$ cat config.mk
export PLATFORM = ihp-sg13g2
export DESIGN_NAME = dsp_out_fifo
export DESIGN_NICKNAME = d
export VERILOG_FILES = /design/src/rtl/dsp_out_fifo_pkg.sv /design/src/rtl/stereo_fifo_ram.sv /design/src/rtl/dsp_out_fifo.sv
export SDC_FILE = /design/constraint.sdc
export NUM_CORES = 1
export LEC_CHECK = 0
export BUFFER_PORTS_ARGS = -buffer_cell sg13g2_buf_2
export CORE_ASPECT_RATIO = 2
export CORE_MARGIN = 20
export CORE_UTILIZATION = 42
export CTS_BUF_LIST = sg13g2_buf_16
export CTS_CLUSTER_SIZE = 7
export DETAILED_ROUTE_END_ITERATION = 6
export PLACE_DENSITY = 0.7
export SLEW_MARGIN = 5
export SYNTH_ARGS = -nofsm -noshare
export SYNTH_HDL_FRONTEND = slang
export SYNTH_SLANG_ARGS = --single-unit
export TNS_END_PERCENT = 50
$ cat constraint.sdc
create_clock -name clk -period 1.85 [get_ports clk]
set_input_delay 0.0925 -clock clk [delete_from_list [all_inputs] [get_ports clk]]
set_output_delay 0.0925 -clock clk [all_outputs]
set_load 0.02 [all_outputs]
$ cat src/rtl/dsp_out_fifo_pkg.sv
// dsp_out_fifo_pkg: shared DSP output-path sizing constants and helpers.
package dsp_out_fifo_pkg;
  function automatic int dsp_aw(input int depth);
    return $clog2(depth);
  endfunction
  localparam int DSP_DW = 32;
  localparam int DSP_DEPTH = 16;
  localparam int DSP_AW = dsp_aw(DSP_DEPTH);
  localparam int DSP_LW = DSP_AW + 1;
endpackage

$ cat src/rtl/stereo_fifo_ram.sv
// stereo_fifo_ram: stereo-pair storage, synchronous write, asynchronous read, no reset.
module stereo_fifo_ram #(
  parameter int DW = 32,
  parameter int AW = 4
) (
  input  logic              clk,
  input  logic              we,
  input  logic [AW-1:0]     waddr,
  input  logic [2*DW-1:0]   wdata,
  input  logic [AW-1:0]     raddr,
  output logic [2*DW-1:0]   rdata
);
  logic [2*DW-1:0] mem [2**AW];
  always_ff @(posedge clk)
    if (we) mem[waddr] <= wdata;
  assign rdata = mem[raddr];
endmodule

$ cat src/rtl/dsp_out_fifo.sv
// dsp_out_fifo: FWFT stereo sample queue between the DSP output and the DAC consumer.
module dsp_out_fifo
  import dsp_out_fifo_pkg::*;
#(
  parameter int DW = DSP_DW,
  parameter int DEPTH = DSP_DEPTH
) (
  input  logic                     clk,
  input  logic                     rst,
  input  logic                     write_en,
  input  logic [DW-1:0]            ch1_din,
  input  logic [DW-1:0]            ch2_din,
  output logic                     full,
  input  logic                     read_en,
  output logic [DW-1:0]            ch1_dout,
  output logic [DW-1:0]            ch2_dout,
  output logic                     empty,
  input  logic                     flush,
  output logic [dsp_aw(DEPTH):0]   level,
  output logic                     overflow,
  output logic                     underflow
);
  localparam int AW = dsp_aw(DEPTH);
  logic [AW:0] wptr, rptr;
  logic [2*DW-1:0] rd, hold;
  logic push, pop;
  assign empty = wptr == rptr;
  assign full = (wptr[AW] != rptr[AW]) && (wptr[AW-1:0] == rptr[AW-1:0]);
  assign level = wptr - rptr;
  assign push = write_en & ~full;
  assign pop = read_en & ~empty;
  stereo_fifo_ram #(.DW(DW), .AW(AW)) u_ram (
    .clk(clk),
    .we(push & ~flush & ~rst),
    .waddr(wptr[AW-1:0]),
    .wdata({ch1_din, ch2_din}),
    .raddr(rptr[AW-1:0]),
    .rdata(rd)
  );
  always_ff @(posedge clk) begin
    if (rst || flush) begin
      wptr <= '0;
      rptr <= '0;
      overflow <= 1'b0;
      underflow <= 1'b0;
    end else begin
      if (push) wptr <= wptr + 1'b1;
      if (pop) rptr <= rptr + 1'b1;
      if (write_en && full) overflow <= 1'b1;
      if (read_en && empty) underflow <= 1'b1;
    end
  end
  // Last head seen keeps dout stable while the queue is empty.
  always_ff @(posedge clk)
    if (rst) hold <= '0;
    else if (!empty) hold <= rd;
  assign {ch1_dout, ch2_dout} = empty ? hold : rd;
endmodule

==> results of run 1 <==
-- through the flow --
| step | hold WS (ps) | utilization (%) | std cells |
|---|---|---|---|
| floorplan | 259 | - | 4310 |
| global placement | 271 | 46.9 | 4631 |
| detailed placement | 281 | 46.9 | 4631 |
| CTS | 98.8 | 53.7 | 4998 |
| global route | 62.3 | 54.2 | 5057 |
| finish | 234 | 54.3 | 5061 |
-- final timing paths --
path	slack (ps)	endpoint	start
worst min-delay path	230	u_ram.mem[6][53]$_DFFE_PP_	ch1_din[21]
worst min register to register	280	overflow$_SDFFE_PP0P_	overflow$_SDFFE_PP0P_
worst max register to register	-160	hold[17]$_SDFF_PP0_	flop
worst max-delay path	-160	hold[17]$_SDFF_PP0_	flop
-- where the power goes --
part	internal (W)	switching, W
sequential	0.0335	0.000280
clock	0.0164	0.00774
combinational	0.00169	0.00141
total	0.0516	0.00943
-- synthesized netlist by cell type --
cell type	count
a21o_1	64
a21oi_1	9
a21oi_2	1
a221oi_1	2
a22oi_1	192
and2_1	4
and4_1	1
buf_1	210
buf_16	1
buf_2	57
buf_4	25
buf_8	96
dfrbpq_1	1104
inv_1	8
mux2_1	1025
mux4_1	256
nand2_1	6
nand2b_1	4
nand3_1	5
nand4_1	5
nor2_1	20
nor2_2	1
nor2b_1	72
nor3_1	3
nor3_2	6
nor4_1	1
nor4_2	2
o21ai_1	6
or2_1	2
or3_1	2
tiehi	1
xnor2_1	12
xor2_1	4
-- sequential cells by signal (all words and copies together), names as in the netlist, named ones only --
| signal | flops |
|---|---|
| hold | 64 |
| overflow | 1 |
| u_ram.mem | 1024 |
| rptr | 5 |
| underflow | 1 |
| wptr | 5 |
-- worst max-delay path, delay by kind of cell, from the launching register on --
family | cells | cell delay [ps]
AOI/OAI and AO/OA | 3 | 550
buffers and inverters | 12 | 840
and+or+nand+nor | 1 | 90
DFF | 1 | 200
muxes | 1 | 200
-- timing repair --
action,CTS,global route
hold buffers,68,0
setup endpoints to repair,252,585
hold endpoints to repair,591,0
setup buffers,91,67
pin swaps,105,82
resized for setup,385,103
-- logic make-up (layout without fill, tap and decap cells) --
| kind of cell | Yosys count | in the layout |
|---|---|---|
| xor+xnor | 16 | 16 |
| compound gates | 274 | 274 |
| buf+inv | 397 | 1144 |
| mux | 1281 | 1281 |
| other cells | 1 | 1108 |
| flops | 1104 | 1104 |
| simple gates | 134 | 134 |
-- area by class of cell --
type	instances	area (um^2)
tie	1104	8010
inverter	8	43.5
clock inverter	1	7.26
sequential	1104	54100
fill	10700	99400
antenna	4	21.8
multi-input combinational	1705	33000
clock buffer	209	9480
timing repair buffer	926	13200
-- metal layers --
metal   vias to the layer above  share of wire [%]
Metal1                    15700                  -
Metal4                        4                2.3
Metal3                      492                 40
Metal2                    14400                 57
Metal5                        -              0.023
==> reports/qor.yml, run 1 <==
sta:
  worst_slack_ps: -161
  period_share_pct: 109
  slew_viol_final: 0
  max_slew.worst_pin.slew_ps: 308
  min_period_ps: 2010
  skew_ps: 19.7
  setup_tns_ps: -462
  relSlewSlack_pct: 87.7
  drv_fanout: 2
  hold_viol: 0
  setup_viol_count_final: 18
  clock.fmax_mhz: 497
  rsz0062_at_grt: "yes"
logic_synthesis:
  muxShareOfSynthArea_pct: 30.9
  synth.avg_cell_area_um2: 28.6
  synth-xor-area-share_pct: 0.253
  yosysTopAreaCell: "dfrbpq_1"
  synthCells: 3207
  yosys_warnings: 1
  synth_cell_types: 33
  synth_top_area_share_pct: 58.9
  synth_comb_area_leader: "multiplexers"
  synth-compound-area-share_pct: 3.35
  synth_area_leaders: "dfrbpq_1, mux2_1, mux4_1, buf_8, a22oi_1"
  synth-seq-cells: 1104
  synthSimpleGateAreaFrac_pct: 1.38
  ys_seq_area_share_pct: 58.9
  synth_area_mm2: 0.0918
hold_path:
  hold_depth: 3
  hold_path_class: "in2reg"
worst_setup_path:
  r2r_cells: 17
  crit_arrival_ps: 2300
  worstPathCellList: "buf_16 -> buf_16 -> buf_16 -> buf_16 -> mux4_1 -> a22oi_1 -> a22oi_1 -> a21o_1 -> buf_1 -> buf_1 -> buf_1 -> buf_1 -> buf_1 -> buf_1 -> buf_1 -> buf_1 -> nor2b_1"
  cp_slowest_cell: "a22oi_1"
  critical-path-max-stage-delay_ps: 270
  worstPathMaxFanout: 7
  endpoint_kind: "flop"
  path_common_cell: "buf_1"
  worstSetupPathType: "reg2reg"
  cp.required_ps: 2140
  start_kind: "flop"
cts:
  cts_buffers: 207
  cts-root-buf: "buf_16"
  clock_path_buffers: 4
  clk_pin_slew_ps: 20
  cts_tree: "built"
  cts_sinks: 1104
  worstSkewPairLatency_ps: 430
  h-tree-depth: 5
cells_and_area:
  drive_gt1_share_pct: 14.9
  synthToLayoutAreaGrowth_pct: 28.4
  final_cell_mix: "tiehi, dfrbpq_1, mux2_1"
  fin_area_mm2: 0.118
  num-nets-final: 5125
  final_common_cell: "tiehi"
placed_design:
  globalplace.congestion: 0.492
  portBuffers: 141
  dp_hpwl_mm: 137
  placed_area_mm2: 0.102
  pre_cts_ws_ps: -245
flow_run:
  cap_violations: 0
global_route:
  grt_use_metal4_pct: 0.212
  grt_pass1_vias: 33100
  top_usage_layer: "Metal2"
  grt_max_degree: 17
  antenna_found_initial: 4
  grtUsagemetal3_pct: 13.5
  track_usage_pct: 9.18
  use_metal2_pct: 24.1
  overflow: 0
  grt_pass1_wl_mm: 272
drt:
  post-route-drc-count: 0
  vias: 30600
  dr_wl_metal3_mm: 75.0
  wl_per_cell_um: 36.8
  drt-total-wl_mm: 186
  wl_metal4_mm: 4.24
  via_per_inst: 6.05
  first_pass_iters: 5
  wl_metal2_mm: 107
  postRouteAntennaNets: 0
  drt_iter0_markers: 1498
die:
  die_height_um: 701
  start_util_pct: 42.3
  die_w_um: 371
  n_tap_cell: 0
  rows: 174
  fp.dieArea_mm2: 0.260
  io_pins: 142
  core_mm2: 0.217
power:
  cellPowerDensity_mw_per_mm2: 518
  peakVddDrop_uv: 8610
  finalPower_w: 0.0610
  p_leak_nw: 7230
run_status:
  outcome: "complete, but fails checks"
  violations: "fanout limit, setup timing"
No activity file was read; power rests on OpenSTA's default activity.
==> run 2, diff against run 1 <==
Settings changed: CORE_MARGIN 20 to unset, RECOVER_POWER set to 25.
==> reports/qor.yml, run 2 (synthesized netlist as in run 1, its figures left out) <==
die:
  fp.dieArea_mm2: 0.254
  rows: 174
  die_height_um: 696
  start_util_pct: 42.3
  io_pins: 142
  die_w_um: 366
  n_tap_cell: 0
  core_mm2: 0.217
cells_and_area:
  utilization_pct: 54.2
  final_common_cell: "tiehi"
  synthToLayoutAreaGrowth_pct: 28.4
  final_cell_mix: "tiehi, dfrbpq_1, mux2_1"
  top_register: "u_ram.mem"
  largest_reg_flops: 1024
  num-nets-final: 5132
  drive_gt1_share_pct: 14.6
  fillCellCount: 10700
  reg.largest.list: "u_ram.mem (1024), hold (64)"
worst_setup_path:
  worstPathMaxFanout: 7
  crit_arrival_ps: 2290
  cp.required_ps: 2150
  start_kind: "flop"
  worstSetupPathType: "reg2reg"
  endpoint_kind: "flop"
drt:
  first_pass_iters: 5
  post-route-drc-count: 0
  via_per_inst: 6.08
  vias: 30800
  wl_metal4_mm: 3.53
  highest_layer: "Metal4"
  postRouteAntennaNets: 0
  dr_wl_metal3_mm: 76.8
  wl_metal2_mm: 109
  wl_per_cell_um: 37.3
  drt-total-wl_mm: 189
  drt_iter0_markers: 1604
run_status:
  violations: "fanout limit, setup timing"
  outcome: "complete, but fails checks"
sta:
  setup_viol_count_final: 58
  max_slew.worst_pin.slew_ps: 561
  worst_slack_ps: -140
  hold_viol: 0
  rsz0062_at_grt: "yes"
  drv_fanout: 1
  hold_ws_ps: 224
  min_period_ps: 1990
  relSlewSlack_pct: 77.6
  period_share_pct: 108
  skew_ps: 12.4
  slew_viol_final: 0
  clock.fmax_mhz: 502
global_route:
  grt_pass1_vias: 33000
  track_usage_pct: 9.48
  overflow: 0
  grt_max_degree: 17
  antenna_found_initial: 1
  grt_pass1_wl_mm: 274
power:
  finalPower_w: 0.0611
  p_leak_nw: 7230
  peakVddDrop_uv: 8450
  cellPowerDensity_mw_per_mm2: 518
cts:
  cts_tree: "built"
  clk_pin_slew_ps: 20
  h-tree-depth: 5
  cts_sinks: 1104
  cts-root-buf: "buf_16"
  cts_buffers: 207
  clock_path_buffers: 4
  worstSkewPairLatency_ps: 430
flow_run:
  cap_violations: 0
hold_path:
  hold_path_class: "in2reg"
placed_design:
  portBuffers: 141
  dp_hpwl_mm: 139
  globalplace.congestion: 0.477
  pre_cts_ws_ps: -213
run 2: metal layers:
metal | global-route usage (%) | vias to the layer above
Metal5 | 0 | -
Metal4 | 0.207 | 0
Metal3 | 14.1 | 436
Metal2 | 24.5 | 14600
Metal1 | - | 15700
run 2: worst paths after layout:
kind / startpoint / to / slack [ps] / cells past startpoint
setup reg to reg: flop / hold[24]$_SDFF_PP0_ / -140 / 16
setup / recovery: flop / hold[24]$_SDFF_PP0_ / -140 / 16
hold reg to reg: underflow$_SDFFE_PP0P_ / underflow$_SDFFE_PP0P_ / 280 / 2
hold / removal: ch2_din[13] / u_ram.mem[13][13]$_DFFE_PP_ / 220 / 3
run 2: worst max-delay path: stages, from the launching register on:
cell and delay, ps:
dfrbpq_2 230, buf_16 110, buf_2 80, buf_8 90
mux4_1 250, a22oi_1 210, a22oi_1 130, a21o_1 160
buf_1 80, buf_1 60, buf_1 60, buf_1 70
buf_1 70, buf_1 60, buf_1 70, buf_1 70
nor2b_1 70
run 2: metrics by stage:
stage          std cells  area, um^2  setup TNS (ps)
2_1_floorplan       4310       99800               0
3_3_place_gp        4642      102000           -6870
3_5_place_dp        4643      102000          -11330
4_1_cts             4981      115000           -6520
5_1_grt             5065      118000          -35140
6_report            5065      118000           -1160
run 2: what timing repair did:
action                                 in CTS  in global routing
setup buffers                              60                 94
resized for setup                         279                220
pin swaps                                  85                109
setup endpoints to repair                 167                408
gates cloned                                0                  0
endpoints found under the hold margin     538                  0
hold buffers                               68                  0
run 2: final cells by class:
class                   instances  area, um^2  area share, %
inverters                       8        43.5         0.0370
flip-flops and latches       1104       54100           45.9
multi-input cells            1705       33000           28.0
tie cells                    1104        8010           6.80
repair buffers                933       13200           11.2
diodes                          1        5.44        0.00462
clock buffers                 209        9480           8.05
clock inverters                 1        7.26        0.00616
run 2: power by group:
group / switching (W) / total [W] / internal [W]
Combinational: 0.00141 / 0.00308 / 0.00167
Sequential: 0.000287 / 0.0338 / 0.0335
Clock: 0.00778 / 0.0242 / 0.0164
Total: 0.00947 / 0.0611 / 0.0516
==> run 3, diff against run 2 <==
Settings changed: CORE_ASPECT_RATIO 2 to unset, CORE_UTILIZATION 42 to 30, PLACE_DENSITY 0.7 to 0.55.
==> reports/qor.yml, run 3 (synthesized netlist as in run 1, its figures left out) <==
global_route:
  grt_max_degree: 17
  grt_pass1_wl_mm: 272
  overflow: 0
  antenna_found_initial: 3
  grt_pass1_vias: 33200
  track_usage_pct: 6.88
run_status:
  outcome: "complete, but fails checks"
  violations: "fanout limit, setup timing"
power:
  pwr-share-clk_pct: 39.8
  p_leak_nw: 12500
  p_int_w: 0.0515
  p_seq_share_pct: 55.2
  peakVddDrop_uv: 14000
  p_sw_w: 0.00956
  comb_power_share_pct: 4.9
  sw_frac_of_total_pct: 15.6
  cellPowerDensity_mw_per_mm2: 521
  finalPower_w: 0.0611
worst_setup_path:
  r2r_end: "u_ram.mem[1][63]$_DFFE_PP_"
  r2r-start: "wptr[2]$_SDFFE_PP0P_"
  r2r_slack_ps: -120
  crit_arrival_ps: 2280
  worstSetupPathType: "reg2reg"
  worstPathMaxFanout: 7
  endpoint_kind: "flop"
  r2r_cells: 9
  cp.required_ps: 2160
  start_kind: "flop"
sta:
  worst_slack_ps: -116
  hold_viol: 0
  max_slew.worst_pin.slew_ps: 474
  drv_fanout: 1
  slew_viol_final: 0
  min_period_ps: 1970
  skew_ps: 36.0
  clock.fmax_mhz: 509
  period_share_pct: 106
  setup_tns_ps: -4270
  relSlewSlack_pct: 81.1
  hold_ws_ps: 64.5
  rsz0062_at_grt: "yes"
  setup_viol_count_final: 109
placed_design:
  dp_hpwl_mm: 136
  portBuffers: 141
  dp_cells: 4635
  globalplace.congestion: 0.462
drt:
  drt-total-wl_mm: 187
  first_pass_iters: 4
  wl_per_cell_um: 37.1
  via_per_inst: 5.80
  drt_iter0_markers: 930
  postRouteAntennaNets: 0
  post-route-drc-count: 0
  vias: 29100
cts:
  clock_path_buffers: 4
  cts_sinks: 1104
  h-tree-depth: 5
  cts-root-buf: "buf_16"
  cts_buffers: 207
  worstSkewPairLatency_ps: 450
  clk_pin_slew_ps: 20
  cts_tree: "built"
die:
  start_util_pct: 30.3
  n_tap_cell: 0
  die_height_um: 588
  die_w_um: 588
  io_pins: 142
  rows: 145
  fp.dieArea_mm2: 0.346
  core_mm2: 0.303
cells_and_area:
  drive_gt1_share_pct: 14.6
  fin_cells: 5023
  n_antenna_cell: 0
  reg.largest.list: "u_ram.mem (1024), hold (64)"
  synthToLayoutAreaGrowth_pct: 27.9
  utilization_pct: 38.8
  top_register: "u_ram.mem"
  final_cell_mix: "tiehi, dfrbpq_1, mux2_1"
  largest_reg_flops: 1024
  final_common_cell: "tiehi"
  num-nets-final: 5090
hold_path:
  holdPathEnd: "wptr[2]$_SDFFE_PP0P_"
  hold_path_class: "in2reg"
  worstHoldStart: "rst"
  hold_depth: 4
flow_run:
  cap_violations: 0
run 3: worst max-delay path, cell delays in order (launching register included):
cell and delay [ps]:
dfrbpq_2 190, xnor2_1 110, buf_1 110, and4_1 190, buf_1 90, a21oi_1 160, nand3_1 110, buf_1 350
buf_1 320, mux2_1 220
run 3: repair_timing:
| action | CTS | global route |
|---|---|---|
| hold endpoints to repair | 669 | 1 |
| setup endpoints to repair | 97 | 479 |
| setup buffers | 59 | 61 |
| gates cloned | 0 | 0 |
| pin swaps | 84 | 106 |
| hold buffers | 69 | 1 |
| gates resized for setup | 284 | 154 |
run 3: layout make-up:
type	instances	area, um^2
Fill cell	17700	185000
Sequential cell	1104	54100
Multi-Input combinational cell	1705	33000
Timing Repair Buffer	891	12800
Clock buffer	209	9480
Tie cell	1104	8010
Inverter	8	43.5
Clock inverter	2	10.9
run 3: per-stage QoR:
| stage | instance area (um^2) | worst slack (ps) |
|---|---|---|
| CTS | 116000 | -300 |
| global placement | 102000 | -61.9 |
| detailed placement | 102000 | -47.2 |
| global route | 117000 | -325 |
| floorplan | 99800 | 426 |
| finish | 117000 | -116 |
run 3: power by group through the flow:
stage / clock, W / combinational (W) / sequential, W
after CTS: 0.0246 / 0.00286 / 0.0337
after global routing: 0.0255 / 0.00332 / 0.0338
after detailed placement: 0 / 0.00255 / 0.0340
after floorplan: 0 / 0.00181 / 0.0339
final: 0.0243 / 0.00301 / 0.0337
after global placement: 0 / 0.00255 / 0.0340
run 3: worst max path at each step:
stage	from	endpoint
3_5_place_dp	wptr[4]$_SDFFE_PP0P_	ch1_dout[8]
4_1_cts	flop	ch1_dout[12]
3_3_place_gp	wptr[4]$_SDFFE_PP0P_	ch1_dout[8]
5_1_grt	flop	ch1_dout[12]
2_1_floorplan	rptr[2]$_SDFFE_PP0P_	u_ram.mem[2][13]$_DFFE_PP_
6_report	wptr[2]$_SDFFE_PP0P_	u_ram.mem[1][63]$_DFFE_PP_
run 3: per-layer routing:
layer   up-vias  GRT usage, %  routed length, um
Metal5        -             0                 64
Metal4        8       0.00355                937
Metal3      134          12.6              92100
Metal2    13400          15.0              93400
Metal1    15600             -                  -
